==> src/rtl/ctrl_mc_pkg.sv <==
// Shared constants for the ctrl_mc multi-cycle controller: RV32I opcodes,
// one-hot state encodings and trap cause codes.
package ctrl_mc_pkg;

    localparam logic [6:0] OPC_LUI      = 7'b0110111;
    localparam logic [6:0] OPC_AUIPC    = 7'b0010111;
    localparam logic [6:0] OPC_JAL      = 7'b1101111;
    localparam logic [6:0] OPC_JALR     = 7'b1100111;
    localparam logic [6:0] OPC_BRANCH   = 7'b1100011;
    localparam logic [6:0] OPC_LOAD     = 7'b0000011;
    localparam logic [6:0] OPC_STORE    = 7'b0100011;
    localparam logic [6:0] OPC_OP_IMM   = 7'b0010011;
    localparam logic [6:0] OPC_OP       = 7'b0110011;
    localparam logic [6:0] OPC_MISC_MEM = 7'b0001111;

    // One-hot so each Moore output reduces to a single state bit plus opcode qualifiers
    localparam logic [6:0] S_IDLE   = 7'b0000001;
    localparam logic [6:0] S_FETCH  = 7'b0000010;
    localparam logic [6:0] S_DECODE = 7'b0000100;
    localparam logic [6:0] S_EX     = 7'b0001000;
    localparam logic [6:0] S_MEM    = 7'b0010000;
    localparam logic [6:0] S_WB     = 7'b0100000;
    localparam logic [6:0] S_TRAP   = 7'b1000000;

    localparam logic [1:0] CAUSE_NONE    = 2'b00;
    localparam logic [1:0] CAUSE_ILLEGAL = 2'b01;
    localparam logic [1:0] CAUSE_TIMEOUT = 2'b10;

endpackage

==> src/rtl/ctrl_mc_opdec.sv <==
// Combinational RV32I opcode classifier used by the ctrl_mc sequencer.
module ctrl_mc_opdec
    import ctrl_mc_pkg::*;
(
    input  logic [6:0] opcode,
    output logic       is_load,
    output logic       is_store,
    output logic       is_branch,
    output logic       is_jump,
    output logic       writes_rd,
    output logic       illegal
);

    always_comb begin
        is_load   = 1'b0;
        is_store  = 1'b0;
        is_branch = 1'b0;
        is_jump   = 1'b0;
        illegal   = 1'b0;
        case (opcode)
            OPC_LOAD:   is_load   = 1'b1;
            OPC_STORE:  is_store  = 1'b1;
            OPC_BRANCH: is_branch = 1'b1;
            OPC_JAL, OPC_JALR: is_jump = 1'b1;
            OPC_LUI, OPC_AUIPC, OPC_OP_IMM, OPC_OP, OPC_MISC_MEM: ;
            default:    illegal   = 1'b1;
        endcase
        // MISC_MEM retires like an ALU op; its rd field is x0 in practice
        writes_rd = !(is_store || is_branch || illegal);
    end

endmodule

==> src/rtl/ctrl_mc.sv <==
// Multi-cycle RV32I control FSM with instruction/data memory handshakes and traps.
// Optional performance counters are built when CTRL_PERF_CNT_EN is defined.
module ctrl_mc
    import ctrl_mc_pkg::*;
#(
    parameter int MEM_TIMEOUT = 16,
    parameter int TO_W        = 8,
    parameter int CNT_W       = 32
)(
    input  logic             clk,
    input  logic             res,
    input  logic             start,
    input  logic             halt,
    input  logic [6:0]       instr,
    input  logic             instr_valid,
    output logic             instr_req,
    input  logic             mem_valid,
    output logic             mem_req,
    output logic             mem_we,
    output logic             branch,
    output logic             reg_write,
    output logic             pc_write,
    output logic             trap,
    output logic [1:0]       trap_cause,
    output logic [CNT_W-1:0] cycle_cnt,
    output logic [CNT_W-1:0] instret_cnt
);

    localparam logic [TO_W-1:0] TO_LAST = TO_W'(MEM_TIMEOUT - 1);

    logic [6:0]      state;
    logic [6:0]      state_nxt;
    logic [6:0]      opcode;
    logic [TO_W-1:0] to_cnt;
    logic            timeout_hit;
    logic            is_load, is_store, is_branch, is_jump, writes_rd, illegal;

    ctrl_mc_opdec u_opdec (
        .opcode    (opcode),
        .is_load   (is_load),
        .is_store  (is_store),
        .is_branch (is_branch),
        .is_jump   (is_jump),
        .writes_rd (writes_rd),
        .illegal   (illegal)
    );

    assign timeout_hit = (MEM_TIMEOUT != 0) && (to_cnt == TO_LAST);

    always_comb begin
        state_nxt = state;
        case (state)
            S_IDLE:   if (start) state_nxt = S_FETCH;
            S_FETCH:  if (instr_valid) state_nxt = S_DECODE;
            S_DECODE: state_nxt = illegal ? S_TRAP : S_EX;
            S_EX:     state_nxt = (is_load || is_store) ? S_MEM : S_WB;
            // A response in the final allowed cycle still completes the access
            S_MEM: begin
                if (mem_valid)        state_nxt = S_WB;
                else if (timeout_hit) state_nxt = S_TRAP;
            end
            S_WB:     state_nxt = halt ? S_IDLE : S_FETCH;
            S_TRAP:   state_nxt = S_IDLE;
            default:  state_nxt = S_IDLE;
        endcase
    end

    always_ff @(posedge clk) begin
        if (res) begin
            state  <= S_IDLE;
            opcode <= '0;
            to_cnt <= '0;
        end else begin
            state <= state_nxt;
            if (state == S_FETCH && instr_valid)
                opcode <= instr;
            to_cnt <= (state == S_MEM) ? to_cnt + TO_W'(1) : '0;
        end
    end

    // Only an illegal opcode or a memory timeout can reach TRAP, so the cause follows the opcode
    assign instr_req  = (state == S_FETCH);
    assign mem_req    = (state == S_MEM);
    assign mem_we     = (state == S_MEM) && is_store;
    assign branch     = (state == S_EX) && (is_branch || is_jump);
    assign pc_write   = (state == S_WB);
    assign reg_write  = (state == S_WB) && writes_rd;
    assign trap       = (state == S_TRAP);
    assign trap_cause = (state != S_TRAP) ? CAUSE_NONE :
                        illegal           ? CAUSE_ILLEGAL : CAUSE_TIMEOUT;

`ifdef CTRL_PERF_CNT_EN
    logic [CNT_W-1:0] cycle_q;
    logic [CNT_W-1:0] instret_q;

    always_ff @(posedge clk) begin
        if (res) begin
            cycle_q   <= '0;
            instret_q <= '0;
        end else begin
            if (state != S_IDLE)
                cycle_q <= cycle_q + CNT_W'(1);
            if (state == S_WB)
                instret_q <= instret_q + CNT_W'(1);
        end
    end

    assign cycle_cnt   = cycle_q;
    assign instret_cnt = instret_q;
`else
    assign cycle_cnt   = '0;
    assign instret_cnt = '0;
`endif

endmodule

==> config.mk <==
export PLATFORM = ihp-sg13g2
export DESIGN_NAME = ctrl_mc
export DESIGN_NICKNAME = d
export VERILOG_FILES = /design/src/rtl/ctrl_mc_pkg.sv /design/src/rtl/ctrl_mc_opdec.sv /design/src/rtl/ctrl_mc.sv
export SDC_FILE = /design/constraint.sdc
export NUM_CORES = 1
export LEC_CHECK = 0
export ABC_AREA = 1
export BUFFER_PORTS_ARGS = -buffer_cell sg13g2_buf_2
export CORE_ASPECT_RATIO = 0.9
export CORE_UTILIZATION = 52
export DETAILED_ROUTE_END_ITERATION = 8
export GPL_ROUTABILITY_DRIVEN = 1
export PLACE_DENSITY = 0.95
export SLEW_MARGIN = 20
export SYNTH_ARGS = -nofsm -noshare
export SYNTH_HDL_FRONTEND = slang
export SYNTH_SLANG_ARGS = --single-unit
export TNS_END_PERCENT = 5
==> constraint.sdc <==
create_clock -name clk -period 1.75 [get_ports clk]
set_input_delay 0.0875 -clock clk [delete_from_list [all_inputs] [get_ports clk]]
set_output_delay 0.0875 -clock clk [all_outputs]
set_load 0.01 [all_outputs]
Word-level counts from Yosys, hierarchy flattened. Index checks and enable logic that the tools add are counted.

Register bits after elaboration: 22. Input bits: 13. Output and inout port bits: 73. Word-level logic and storage cells: 55.

$add $sub $neg: 1. Eq/ne operators: 22. Multiplexer cells: 15. Bitwise operators: 1. Reductions and logical operators: 13.

Operator list (count): $pmux 7 s6 (1); $mux 7 (5); $eq 7x6->1 const B (4); $eq 7x7->1 const B (4); $eq 7x5->1 const B (3); $eq 7x2->1 const B (2); $eq 7x4->1 const B (2); $reduce_or 10->1 (1); $add 8x1->8 const B (1); $eq 8x4->1 const B (1); $eq 7x1->1 const B (1); $eq 7x3->1 const B (1); $ne 7x7->1 const B (1); $mux 2 (3); $mux 6 (1); $mux 1 (5); $logic_and 1x1->1 (4); $logic_or 1x1->1 (4); $ne 2x2->1 const B (2); $reduce_or 2->1 (2); $ne 3x2->1 const B (1); $reduce_and 3->1 (1); $logic_not 1->1 (1); $not 1->1 (1).

Depth between registers and ports, before layout. Gate-level depths: netlist of the first run.

Depth after elaboration: 6. Gate-level depth with buffers: 9. Gate-level depth less buffers: 9.

Modules after synthesis. From an unflattened synthesis of the first run, not the netlist that was laid out.

Cell total of the unflattened synthesis: 232. Area, all modules: 2792.3 µm².

Modules (own cells, without submodules): ctrl_mc (times used 1, cells each 207, area an instance 2561.9 µm², sequential area each 1077.8 µm²); ctrl_mc_opdec (times used 1, cells each 25, area an instance 230.4 µm², sequential area each 0.0 µm²).

Least setup slack after synthesis of the first run. OpenSTA, ideal clock, no wires.

Path kind: flip-flop to flip-flop. Start point: reg state[5]. End point: reg opcode[6]. Library setup time: 0.123 ns. Arrival time: 0.786 ns. Data required time: 1.627 ns. Path slack: 0.840 ns. Cell stages (with the launch flop): 9. Buffers on the path: 1. Clock period less this slack: 0.910 ns. Cell sequence: dfrbpq_1 > nor2_2 > nand2_2 > nor2_2 > inv_2 > nor2_2 > buf_8 > o21ai_1 > a21oi_1.

Cells in the longest elaborated chain, start to end: 2.

RTL lines: from (decl) (RTL line ctrl_mc.sv:31) `logic [6:0] state;`; from (signal assigned) (RTL line ctrl_mc.sv:74) `state <= state_nxt;`; $eq 7x2->1; via instr_req (RTL line ctrl_mc.sv:16) `output logic instr_req,`; $logic_and 1x1->1 (RTL line ctrl_mc.sv:75) `if (state == S_FETCH && instr_valid)`; to (signal assigned) (RTL line ctrl_mc.sv:76) `opcode <= instr;`; to (decl) (RTL line ctrl_mc.sv:33) `logic [6:0] opcode;`.

The timed path passes the listed nets, and every way through them passes these cells. A chain may end at the register's enable or synchronous reset.

Worst setup path in the final report of the first run.
Start point: reg state[5]. End point: out branch.

Cells in the longest elaborated chain, start to end: 2.

RTL lines: $eq 7x4->1 (RTL line ctrl_mc.sv:85) `assign branch = (state == S_EX) && (is_branch || is_jump);`; $logic_and 1x1->1 (RTL line ctrl_mc.sv:85); to (decl) (RTL line ctrl_mc.sv:20) `output logic branch,`.

Every way passes these cells.

==> results of run 1 <==
[cells by family (layout without fill, tap and decap cells)]
group | count (synthesis) | count (layout)
other | 2 | 86
flip-flops | 22 | 22
AND/OR/NAND/NOR | 101 | 101
AO/OA/AOI/OAI | 18 | 18
buffers and inverters | 93 | 58
[area by class of cell]
cell class	count	share of cell area, %
Sequential cell	22	34.02
Timing Repair Buffer	23	6.472
Inverter	28	5.040
Clock buffer	5	2.291
Multi-Input combinational cell	119	32.13
Clock inverter	2	0.3436
Tie cell	86	19.70
[metal layers]
layer,GRT usage (%),vias up
Metal4,0,0
Metal2,16.80,521
Metal5,0,-
Metal1,-,699
Metal3,10.12,35
[critical path: stages (launching register included)]
cell and delay, ps:
dfrbpq_1 200, nor2_2 80, nand2_2 120, nor4_1 350
and2_1 170, buf_2 90
[cells in the final DEF, fill, tap and decap left out, types with 3 or more instances in the layout]
cell      synthesis  routed
a21oi_1          10      10
buf_2             0      21
buf_4             0       5
dfrbpq_1         22      22
inv_1            24      26
inv_2             4       4
nand2_1          24      24
nand2_2           3       3
nand2b_1          3       3
nand3_1           5       5
nor2_1           34      34
nor2_2            7       7
nor3_1           17      17
o21ai_1           7       7
tiehi             1      22
tielo             1      64
[state kept, by name, summed over array words and instances, names as in the netlist]
name and flops:
to_cnt 8, opcode 7, state 7
[power by group through the flow]
stage | clock [mW] | combinational (mW) | sequential (mW)
5_1_grt | 0.246 | 0.274 | 0.764
3_5_place_dp | 0 | 0.229 | 0.769
3_3_place_gp | 0 | 0.221 | 0.767
4_1_cts | 0.223 | 0.230 | 0.760
2_1_floorplan | 0 | 0.211 | 0.765
6_report | 0.215 | 0.239 | 0.760
[worst paths after layout]
check	start	to	slack [ps]	cells past startpoint
hold / removal	instr[1]	opcode[1]	60	3
setup / recovery	state[5]	branch	470	5
setup reg to reg	state[1]	opcode[4]	540	10
hold reg to reg	to_cnt[0]	to_cnt[0]	290	1
==> results.py, run 1 <==
metrics = {
    "layout": {
        "register_area_um2": 1078,
        "finalInstanceArea_um2": 3168,
        "finish.net_count": 298,
        "fin_cells": 285,
        "antenna_cells_inserted": 0,
        "fill_cells": 285,
        "area_growth_syn_to_layout_pct": 14.87,
        "multi_input_gate_area_um2": 1018,
        "final_layout_size_suffix_gt1_share_pct": 14.74,
        "postLayoutCoreUtil_pct": 64.59,
    },
    "logic_synthesis": {
        "synthesis.instances": 236,
        "synth_ff_type": "dfrbpq_1",
        "fraction_of_the_mapped_netlist_area_in_simple_logic_gates_pct": 30.92,
        "yosys.area_share.xor_xnor_pct": 0,
        "netlist_top_cells_area": "dfrbpq_1, buf_1, nor2_1",
        "synth_area_per_cell_um2": 11.69,
        "synth_comb_area_leader": "simple AND/OR/NAND/NOR gates",
        "synthDominantAreaCellType": "dfrbpq_1",
        "yosys_top_cell_area_share_pct": 39.08,
        "synth-compound-area-share_pct": 5.986,
        "synth_top_cells_by_count": "buf_1, nor2_1, inv_1, nand2_1, dfrbpq_1",
        "yosys.cell_count.top_type": "buf_1",
        "synthMuxAreaShare_pct": 0,
        "synth.yosys.seq_area_share_pct": 39.08,
        "ys_types": 23,
        "syn-cell-area_um2": 2758,
        "postSynthRegisterBits": 22,
        "synth-warning-count": 1,
    },
    "clock_tree": {
        "ctsLongestPathBuffers": 2,
        "htree_levels": 2,
        "post_cts_hold_buffer_count": 0,
        "cts_tree": "built",
        "worstSkewPairLatency_ps": 190,
        "cts_setup_buffers": 0,
        "clock_sinks": 22,
        "cts-root-buf": "buf_4",
        "clk_transition_reported_paths_ps": 40,
        "cts_buffers": 5,
        "cts.repair.resized": 0,
    },
    "drt": {
        "detail_route.vias_per_cell": 4.404,
        "detailedRoute.firstIterationViolations": 86,
        "drt-total-wl_um": 5387,
        "detailroute.wirelength.metal3_um": 2382,
        "wl_per_cell_um": 18.90,
        "postRouteAntennaNets": 0,
        "top_layer_in_use": "Metal4",
        "wl_metal2_um": 2860,
        "detailroute.via_count": 1255,
        "first_pass_iters": 4,
        "metal4RoutedLength_um": 144,
        "drcViolationCount": 0,
    },
    "sta": {
        "worst-slew-pin-transition_ps": 406.0,
        "rsz0062_at_grt": "no",
        "timing.final.crit_period_ps": 1277,
        "setup_violations": 0,
        "finalMaxSlewViolations": 0,
        "finalCritPeriodShare_pct": 72.99,
        "fin_tns_setup_ps": 0,
        "finalClockSkew_ps": 2.106,
        "drv_fanout": 0,
        "slew_headroom_pct": 83.81,
        "final_critical_path_setup_slack_ps": 472.7,
        "hold_violations": 0,
        "holdWs_ps": 58.06,
        "clock.fmax_mhz": 782.9,
    },
    "floorplan": {
        "n_tap_cell": 0,
        "die-width_um": 111.8,
        "placementRows": 17,
        "die_area_um2": 11630,
        "core_area_um2": 4904,
        "die_height_um": 104.1,
        "start_util_pct": 56.23,
        "pin_count": 86,
    },
    "run_status": {
        "status": "finished, final reports clean",
    },
    "pwr": {
        "p_leak_nw": 114.8,
        "combPwrFrac_pct": 19.7,
        "sum_of_internal_switching_and_leakage_power_mw": 1.215,
        "swShare_pct": 23.85,
        "power_report.internal_total_mw": 0.9249,
        "clock_power_share_pct": 17.7,
        "net-switching-power_mw": 0.2897,
        "vdd.ir_drop.worst_mv": 3.581,
        "power_per_cell_area_nw_per_um2": 383.4,
        "power.sequential.fraction_pct": 62.6,
    },
    "grt": {
        "grt_first_pass_wirelength_um": 8258,
        "grt_use_total_pct": 6.526,
        "grt_max_degree": 9,
        "grt_remaining_overflow": 0,
        "initial_antenna_violation_count": 0,
        "grt_pass1_vias": 1319,
    },
    "worst_setup_path": {
        "cp-start-kind": "flip-flop",
        "arrival_ps": 1190,
        "crit_path_end_kind": "output pin",
        "largest_fanout_on_the_critical_path": 6,
        "worst-setup-path-type": "flip-flop to output pin",
        "crit_path_required_time_ps": 1660,
    },
    "placed_design": {
        "io_buffer_count": 21,
        "gp_congestion": 0.5504,
        "dpl-instance-area_um2": 3084,
        "dp.cells": 278,
        "post-place-ws_ps": 558.5,
        "dp_hpwl_um": 4734,
    },
    "min_path": {
        "hp-class": "primary input to flip-flop",
    },
    "flow_run": {
        "drv.max_cap_violation_count": 0,
    },
}
Note: power is estimated with default switching activity, not from simulation.
==> run 2: changes to the inputs <==
ABC_AREA = 0   (was 1)
CORE_UTILIZATION = 48   (was 52)
PLACE_DENSITY = 0.93   (was 0.95)
clock period = 1.24 ns   (was 1.75 ns; I/O delays follow)
==> run 2 against run 1 <==
Against the previous run: die area grew 5.9%; total power up 44%; non-clock buffer count increased by 9; final cell count shrank 4.2%; critical endpoint is now reg_write; largest power group unchanged.
==> results.py, run 2 <==
metrics = {
    "run_status": {
        "status": "finished, final reports clean",
    },
    "clock_tree": {
        "ctsLongestPathBuffers": 2,
        "cts-root-buf": "buf_4",
        "cts_tree": "built",
        "worstSkewPairLatency_ps": 190,
        "post_cts_hold_buffer_count": 0,
        "clk_transition_reported_paths_ps": 40,
        "clock_sinks": 22,
        "cts_buffers": 5,
        "htree_levels": 2,
    },
    "logic_synthesis": {
        "synth-warning-count": 1,
        "synthesis.instances": 217,
        "yosys.cell_count.top_type": "buf_1",
        "synth_ff_type": "dfrbpq_1",
        "yosys_top_cell_area_share_pct": 38.93,
        "synth.yosys.seq_area_share_pct": 38.93,
        "synthDominantAreaCellType": "dfrbpq_1",
        "netlist_top_cells_area": "dfrbpq_1, buf_1, nand2_1",
        "synth_area_per_cell_um2": 12.76,
        "synth_top_cells_by_count": "buf_1, nand2_1, dfrbpq_1",
        "syn-cell-area_um2": 2769,
        "ys_types": 27,
        "postSynthRegisterBits": 22,
    },
    "worst_setup_path": {
        "timing.rr.start": "state[3]",
        "timing.reg2reg.setup_slack_ps": 100,
        "arrival_ps": 1140,
        "worst_r2r_endpoint": "opcode[4]",
        "crit_path_required_time_ps": 1180,
        "reg2reg_depth": 5,
        "worst-setup-path-type": "flip-flop to output pin",
        "cp-start-kind": "flip-flop",
        "crit_path_end_kind": "output pin",
        "largest_fanout_on_the_critical_path": 7,
    },
    "sta": {
        "drv_fanout": 0,
        "finalMaxSlewViolations": 0,
        "rsz0062_at_grt": "yes",
        "finalCritPeriodShare_pct": 96.70,
        "finalClockSkew_ps": 4.439,
        "worst-slew-pin-transition_ps": 218.4,
        "setup_violations": 0,
        "hold_violations": 0,
        "clock.fmax_mhz": 834.0,
        "holdWs_ps": 38.86,
        "timing.final.crit_period_ps": 1199,
        "fin_tns_setup_ps": 0,
        "final_critical_path_setup_slack_ps": 40.94,
        "slew_headroom_pct": 91.29,
    },
    "layout": {
        "fill_cells": 305,
        "finish.net_count": 286,
        "largest_reg_flops": 8,
        "antenna_cells_inserted": 0,
        "mostFrequentLayoutCells": "tielo, nand2_1, buf_2, tiehi, nor2_1",
        "top_regs": "to_cnt (8), opcode (7), state (7)",
        "largest_register": "to_cnt",
        "area_growth_syn_to_layout_pct": 19.86,
        "finalInstanceArea_um2": 3319,
        "final_layout_size_suffix_gt1_share_pct": 16.85,
        "mostFrequentLayoutCell": "tielo",
        "fin_cells": 273,
        "postLayoutCoreUtil_pct": 61.21,
    },
    "placed_design": {
        "dpl-instance-area_um2": 3126,
        "dp.cells": 261,
        "dp_hpwl_um": 4623,
        "io_buffer_count": 21,
        "gp_congestion": 0.5415,
        "post-place-ws_ps": 73.22,
    },
    "pwr": {
        "p_leak_nw": 140.6,
        "sum_of_internal_switching_and_leakage_power_mw": 1.751,
        "power_per_cell_area_nw_per_um2": 527.6,
        "vdd.ir_drop.worst_mv": 4.025,
    },
    "flow_run": {
        "drv.max_cap_violation_count": 0,
    },
    "grt": {
        "grt_max_degree": 9,
        "initial_antenna_violation_count": 0,
        "grt_first_pass_wirelength_um": 8208,
        "grt_use_total_pct": 6.277,
        "grt_remaining_overflow": 0,
        "grt_pass1_vias": 1252,
    },
    "floorplan": {
        "die-width_um": 115.1,
        "n_tap_cell": 0,
        "die_area_um2": 12320,
        "core_area_um2": 5421,
        "placementRows": 18,
        "die_height_um": 107.1,
        "pin_count": 86,
        "start_util_pct": 51.07,
    },
    "drt": {
        "postRouteAntennaNets": 0,
        "wl_per_cell_um": 20.52,
        "drcViolationCount": 0,
        "detailroute.via_count": 1220,
        "wl_metal2_um": 3380,
        "detailedRoute.firstIterationViolations": 65,
        "detail_route.vias_per_cell": 4.469,
        "first_pass_iters": 4,
        "detailroute.wirelength.metal3_um": 2154,
        "drt-total-wl_um": 5601,
        "metal4RoutedLength_um": 66,
    },
    "min_path": {
        "hold_path_depth": 3,
        "hp-class": "primary input to flip-flop",
        "hold-path-endpoint": "opcode[6]",
        "hold_path.startpoint": "instr[6]",
    },
}
-- run 2: how the worst max path moves through the flow --
| stage | from | endpoint | slack [ps] | depth (start not counted) |
|---|---|---|---|---|
| 2_1_floorplan | state[0] | state[1] | 30 | 5 |
| 3_3_place_gp | state[3] | opcode[5] | 70 | 5 |
| 3_5_place_dp | state[3] | opcode[4] | 70 | 5 |
| 4_1_cts | state[0] | mem_we | 20 | 5 |
| 5_1_grt | opcode[6] | reg_write | -30 | 8 |
| 6_report | opcode[6] | reg_write | 40 | 7 |
-- run 2: cells by family after synthesis --
family / Yosys count / synth area share [%]
buf+inv: 75 / 19.14
compound gates: 17 / 6.028
xor+xnor: 8 / 4.194
mux: 4 / 2.621
other cells: 2 / 0.5243
flops: 22 / 38.93
simple gates: 89 / 28.57
-- run 2: repair_timing --
item                       in CTS  in global routing
setup buffers                   1                  4
resized for setup               3                 14
setup endpoints to repair       3                 13
pin swaps                       0                  2
-- run 2: area by class of cell --
cell class,count,area (µm²),area share [%]
multi-input combinational,118,1196,36.03
sequential,22,1092,32.91
tie,86,624.2,18.81
timing repair buffer,32,279.4,8.420
clock buffer,5,72.58,2.187
inverter,8,43.55,1.312
clock inverter,2,10.89,0.3280
-- run 2: routing by layer --
metal / track usage (%) / share of wire (%)
Metal5: 0 / 0
Metal4: 0 / 1.2
Metal3: 8.978 / 38
Metal2: 17.11 / 60
-- run 2: power by group --
group / switching (mW) / internal (mW)
Combinational: 0.218 / 0.164
Clock: 0.152 / 0.153
Sequential: 0.0413 / 1.02
-- run 2: worst max-delay path, stage by stage, from the launching register on --
cell      delay [ps]
dfrbpq_2         220
and2_1           100
a21oi_1           30
a221oi_1         210
nand2b_1         100
buf_4            100
nor3_2            90
buf_2            100
==> run 3: changes to the inputs <==
CORE_UTILIZATION = 52   (was 48)
PLACE_DENSITY = 0.95   (was 0.93)
clock period = 1.45 ns   (was 1.24 ns; I/O delays follow)
==> run 3 against run 2 <==
Against the previous run: total power decreased by 17%; hold slack improved by 17 ps; via count decreased by 1.6%; sequential share of layout area increased by 0.89 points; wire length decreased by 4.9%; largest cell class unchanged; clock power decreased by 17%; register-to-register slack improved by 100 ps; final cell count decreased by 2.9%; critical path depth decreased by 1.
==> results.py, run 3 (same netlist as run 2, synthesis figures left out) <==
metrics = {
    "grt": {
        "grt_max_degree": 9,
        "grt_pass1_vias": 1284,
        "grt_remaining_overflow": 0,
        "grt_use_total_pct": 6.320,
        "initial_antenna_violation_count": 0,
        "grt_first_pass_wirelength_um": 8215,
    },
    "worst_setup_path": {
        "arrival_ps": 1190,
        "timing.rr.start": "state[0]",
        "critical_path.n_buffers_inverters": 1,
        "critical_path.max_stage_delay_ps": 250,
        "crit_path_required_time_ps": 1380,
        "cpMaxStageDelayCell": "dfrbpq_1",
        "crit_path_end_kind": "output pin",
        "cp-start-kind": "flip-flop",
        "worst-setup-path-type": "flip-flop to output pin",
        "worstSetupStartpoint": "opcode[6]",
        "largest_fanout_on_the_critical_path": 7,
        "cell_type_group_with_the_largest_total_delay_on_the_critical_path": "simple AND/OR/NAND/NOR gates",
        "crit_chain": "and2_1 > a21oi_1 > a221oi_1 > nand2b_1 > nor3_1 > buf_2",
    },
    "clock_tree": {
        "worstSkewPairLatency_ps": 180,
        "htree_levels": 2,
        "cts.repair.resized": 0,
        "post_cts_hold_buffer_count": 0,
        "clk_transition_reported_paths_ps": 40,
        "ctsLongestPathBuffers": 2,
        "clock_sinks": 22,
        "cts-root-buf": "buf_4",
        "cts_buffers": 5,
        "cts_tree": "built",
        "cts_setup_buffers": 0,
    },
    "floorplan": {
        "placementRows": 17,
        "pin_count": 86,
        "die-width_um": 111.9,
        "die_height_um": 104.2,
        "core_area_um2": 4904,
        "die_area_um2": 11660,
        "start_util_pct": 56.46,
        "n_tap_cell": 0,
    },
    "pwr": {
        "sum_of_internal_switching_and_leakage_power_mw": 1.456,
        "vdd.ir_drop.worst_mv": 3.163,
        "power_per_cell_area_nw_per_um2": 456.9,
        "p_leak_nw": 114.9,
    },
    "sta": {
        "holdWs_ps": 55.46,
        "clock.fmax_mhz": 789.9,
        "finalClockSkew_ps": 3.365,
        "rsz0062_at_grt": "no",
        "slew_headroom_pct": 89.59,
        "finalMaxSlewViolations": 0,
        "finalCritPeriodShare_pct": 87.31,
        "hold_violations": 0,
        "final_critical_path_setup_slack_ps": 184.0,
        "fin_tns_setup_ps": 0,
        "setup_violations": 0,
        "worst-slew-pin-transition_ps": 261.1,
        "timing.final.crit_period_ps": 1266,
        "drv_fanout": 0,
    },
    "layout": {
        "largest_register": "to_cnt",
        "mostFrequentLayoutCell": "tielo",
        "largest_reg_flops": 8,
        "finalInstanceArea_um2": 3188,
        "fill_cells": 268,
        "fin_cells": 265,
        "antenna_cells_inserted": 0,
        "final_layout_size_suffix_gt1_share_pct": 10.57,
        "area_growth_syn_to_layout_pct": 15.14,
        "finish.net_count": 278,
        "mostFrequentLayoutCells": "tielo, nand2_1, dfrbpq_1, tiehi",
        "postLayoutCoreUtil_pct": 65.00,
        "top_regs": "to_cnt (8), opcode (7), state (7)",
    },
    "drt": {
        "drcViolationCount": 0,
        "first_pass_iters": 4,
        "detailedRoute.firstIterationViolations": 115,
        "postRouteAntennaNets": 0,
        "detailroute.via_count": 1201,
        "wl_per_cell_um": 20.10,
        "drt-total-wl_um": 5326,
        "detail_route.vias_per_cell": 4.532,
    },
    "placed_design": {
        "io_buffer_count": 21,
        "dpl-instance-area_um2": 3104,
        "post-place-ws_ps": 231.4,
        "gp_congestion": 0.5168,
        "dp_hpwl_um": 4542,
        "dp.cells": 258,
    },
    "flow_run": {
        "drv.max_cap_violation_count": 0,
    },
    "min_path": {
        "hp-class": "primary input to flip-flop",
        "hold_path.startpoint": "instr[2]",
    },
    "run_status": {
        "status": "finished, final reports clean",
    },
}
-- run 3: worst paths after layout --
path / to / slack [ps] / cells after the start
min: opcode[2] / 60 / 3
max: reg_write / 180 / 6
max reg2reg: state[1] / 200 / 5
min reg2reg: opcode[0] / 300 / 2
-- run 3: final cells by class --
cell class | count | area (µm²) | area share (%)
Clock buffer | 5 | 72.58 | 2.277
Tie cell | 86 | 624.2 | 19.58
Sequential cell | 22 | 1078 | 33.81
Multi-Input combinational cell | 118 | 1147 | 35.97
Timing Repair Buffer | 24 | 212.3 | 6.659
Clock inverter | 2 | 10.89 | 0.3415
Inverter | 8 | 43.55 | 1.366
-- run 3: tightest hold or removal path: cells and delay by family --
family / cells / cell delay, ps
compound gates: 1 / 40
buf+inv: 1 / 60
simple gates: 1 / 30
-- run 3: power breakdown --
group	internal [mW]	total, mW	switching (mW)
clock network	0.131	0.254	0.123
registers	0.867	0.895	0.0273
logic	0.131	0.308	0.177
total	1.13	1.46	0.327
-- run 3: layer usage --
| metal | track usage [%] | wire, µm |
|---|---|---|
| Metal2 | 17.01 | 3035 |
| Metal3 | 9.241 | 2191 |
| Metal4 | 0 | 98 |
| Metal5 | 0 | 0 |
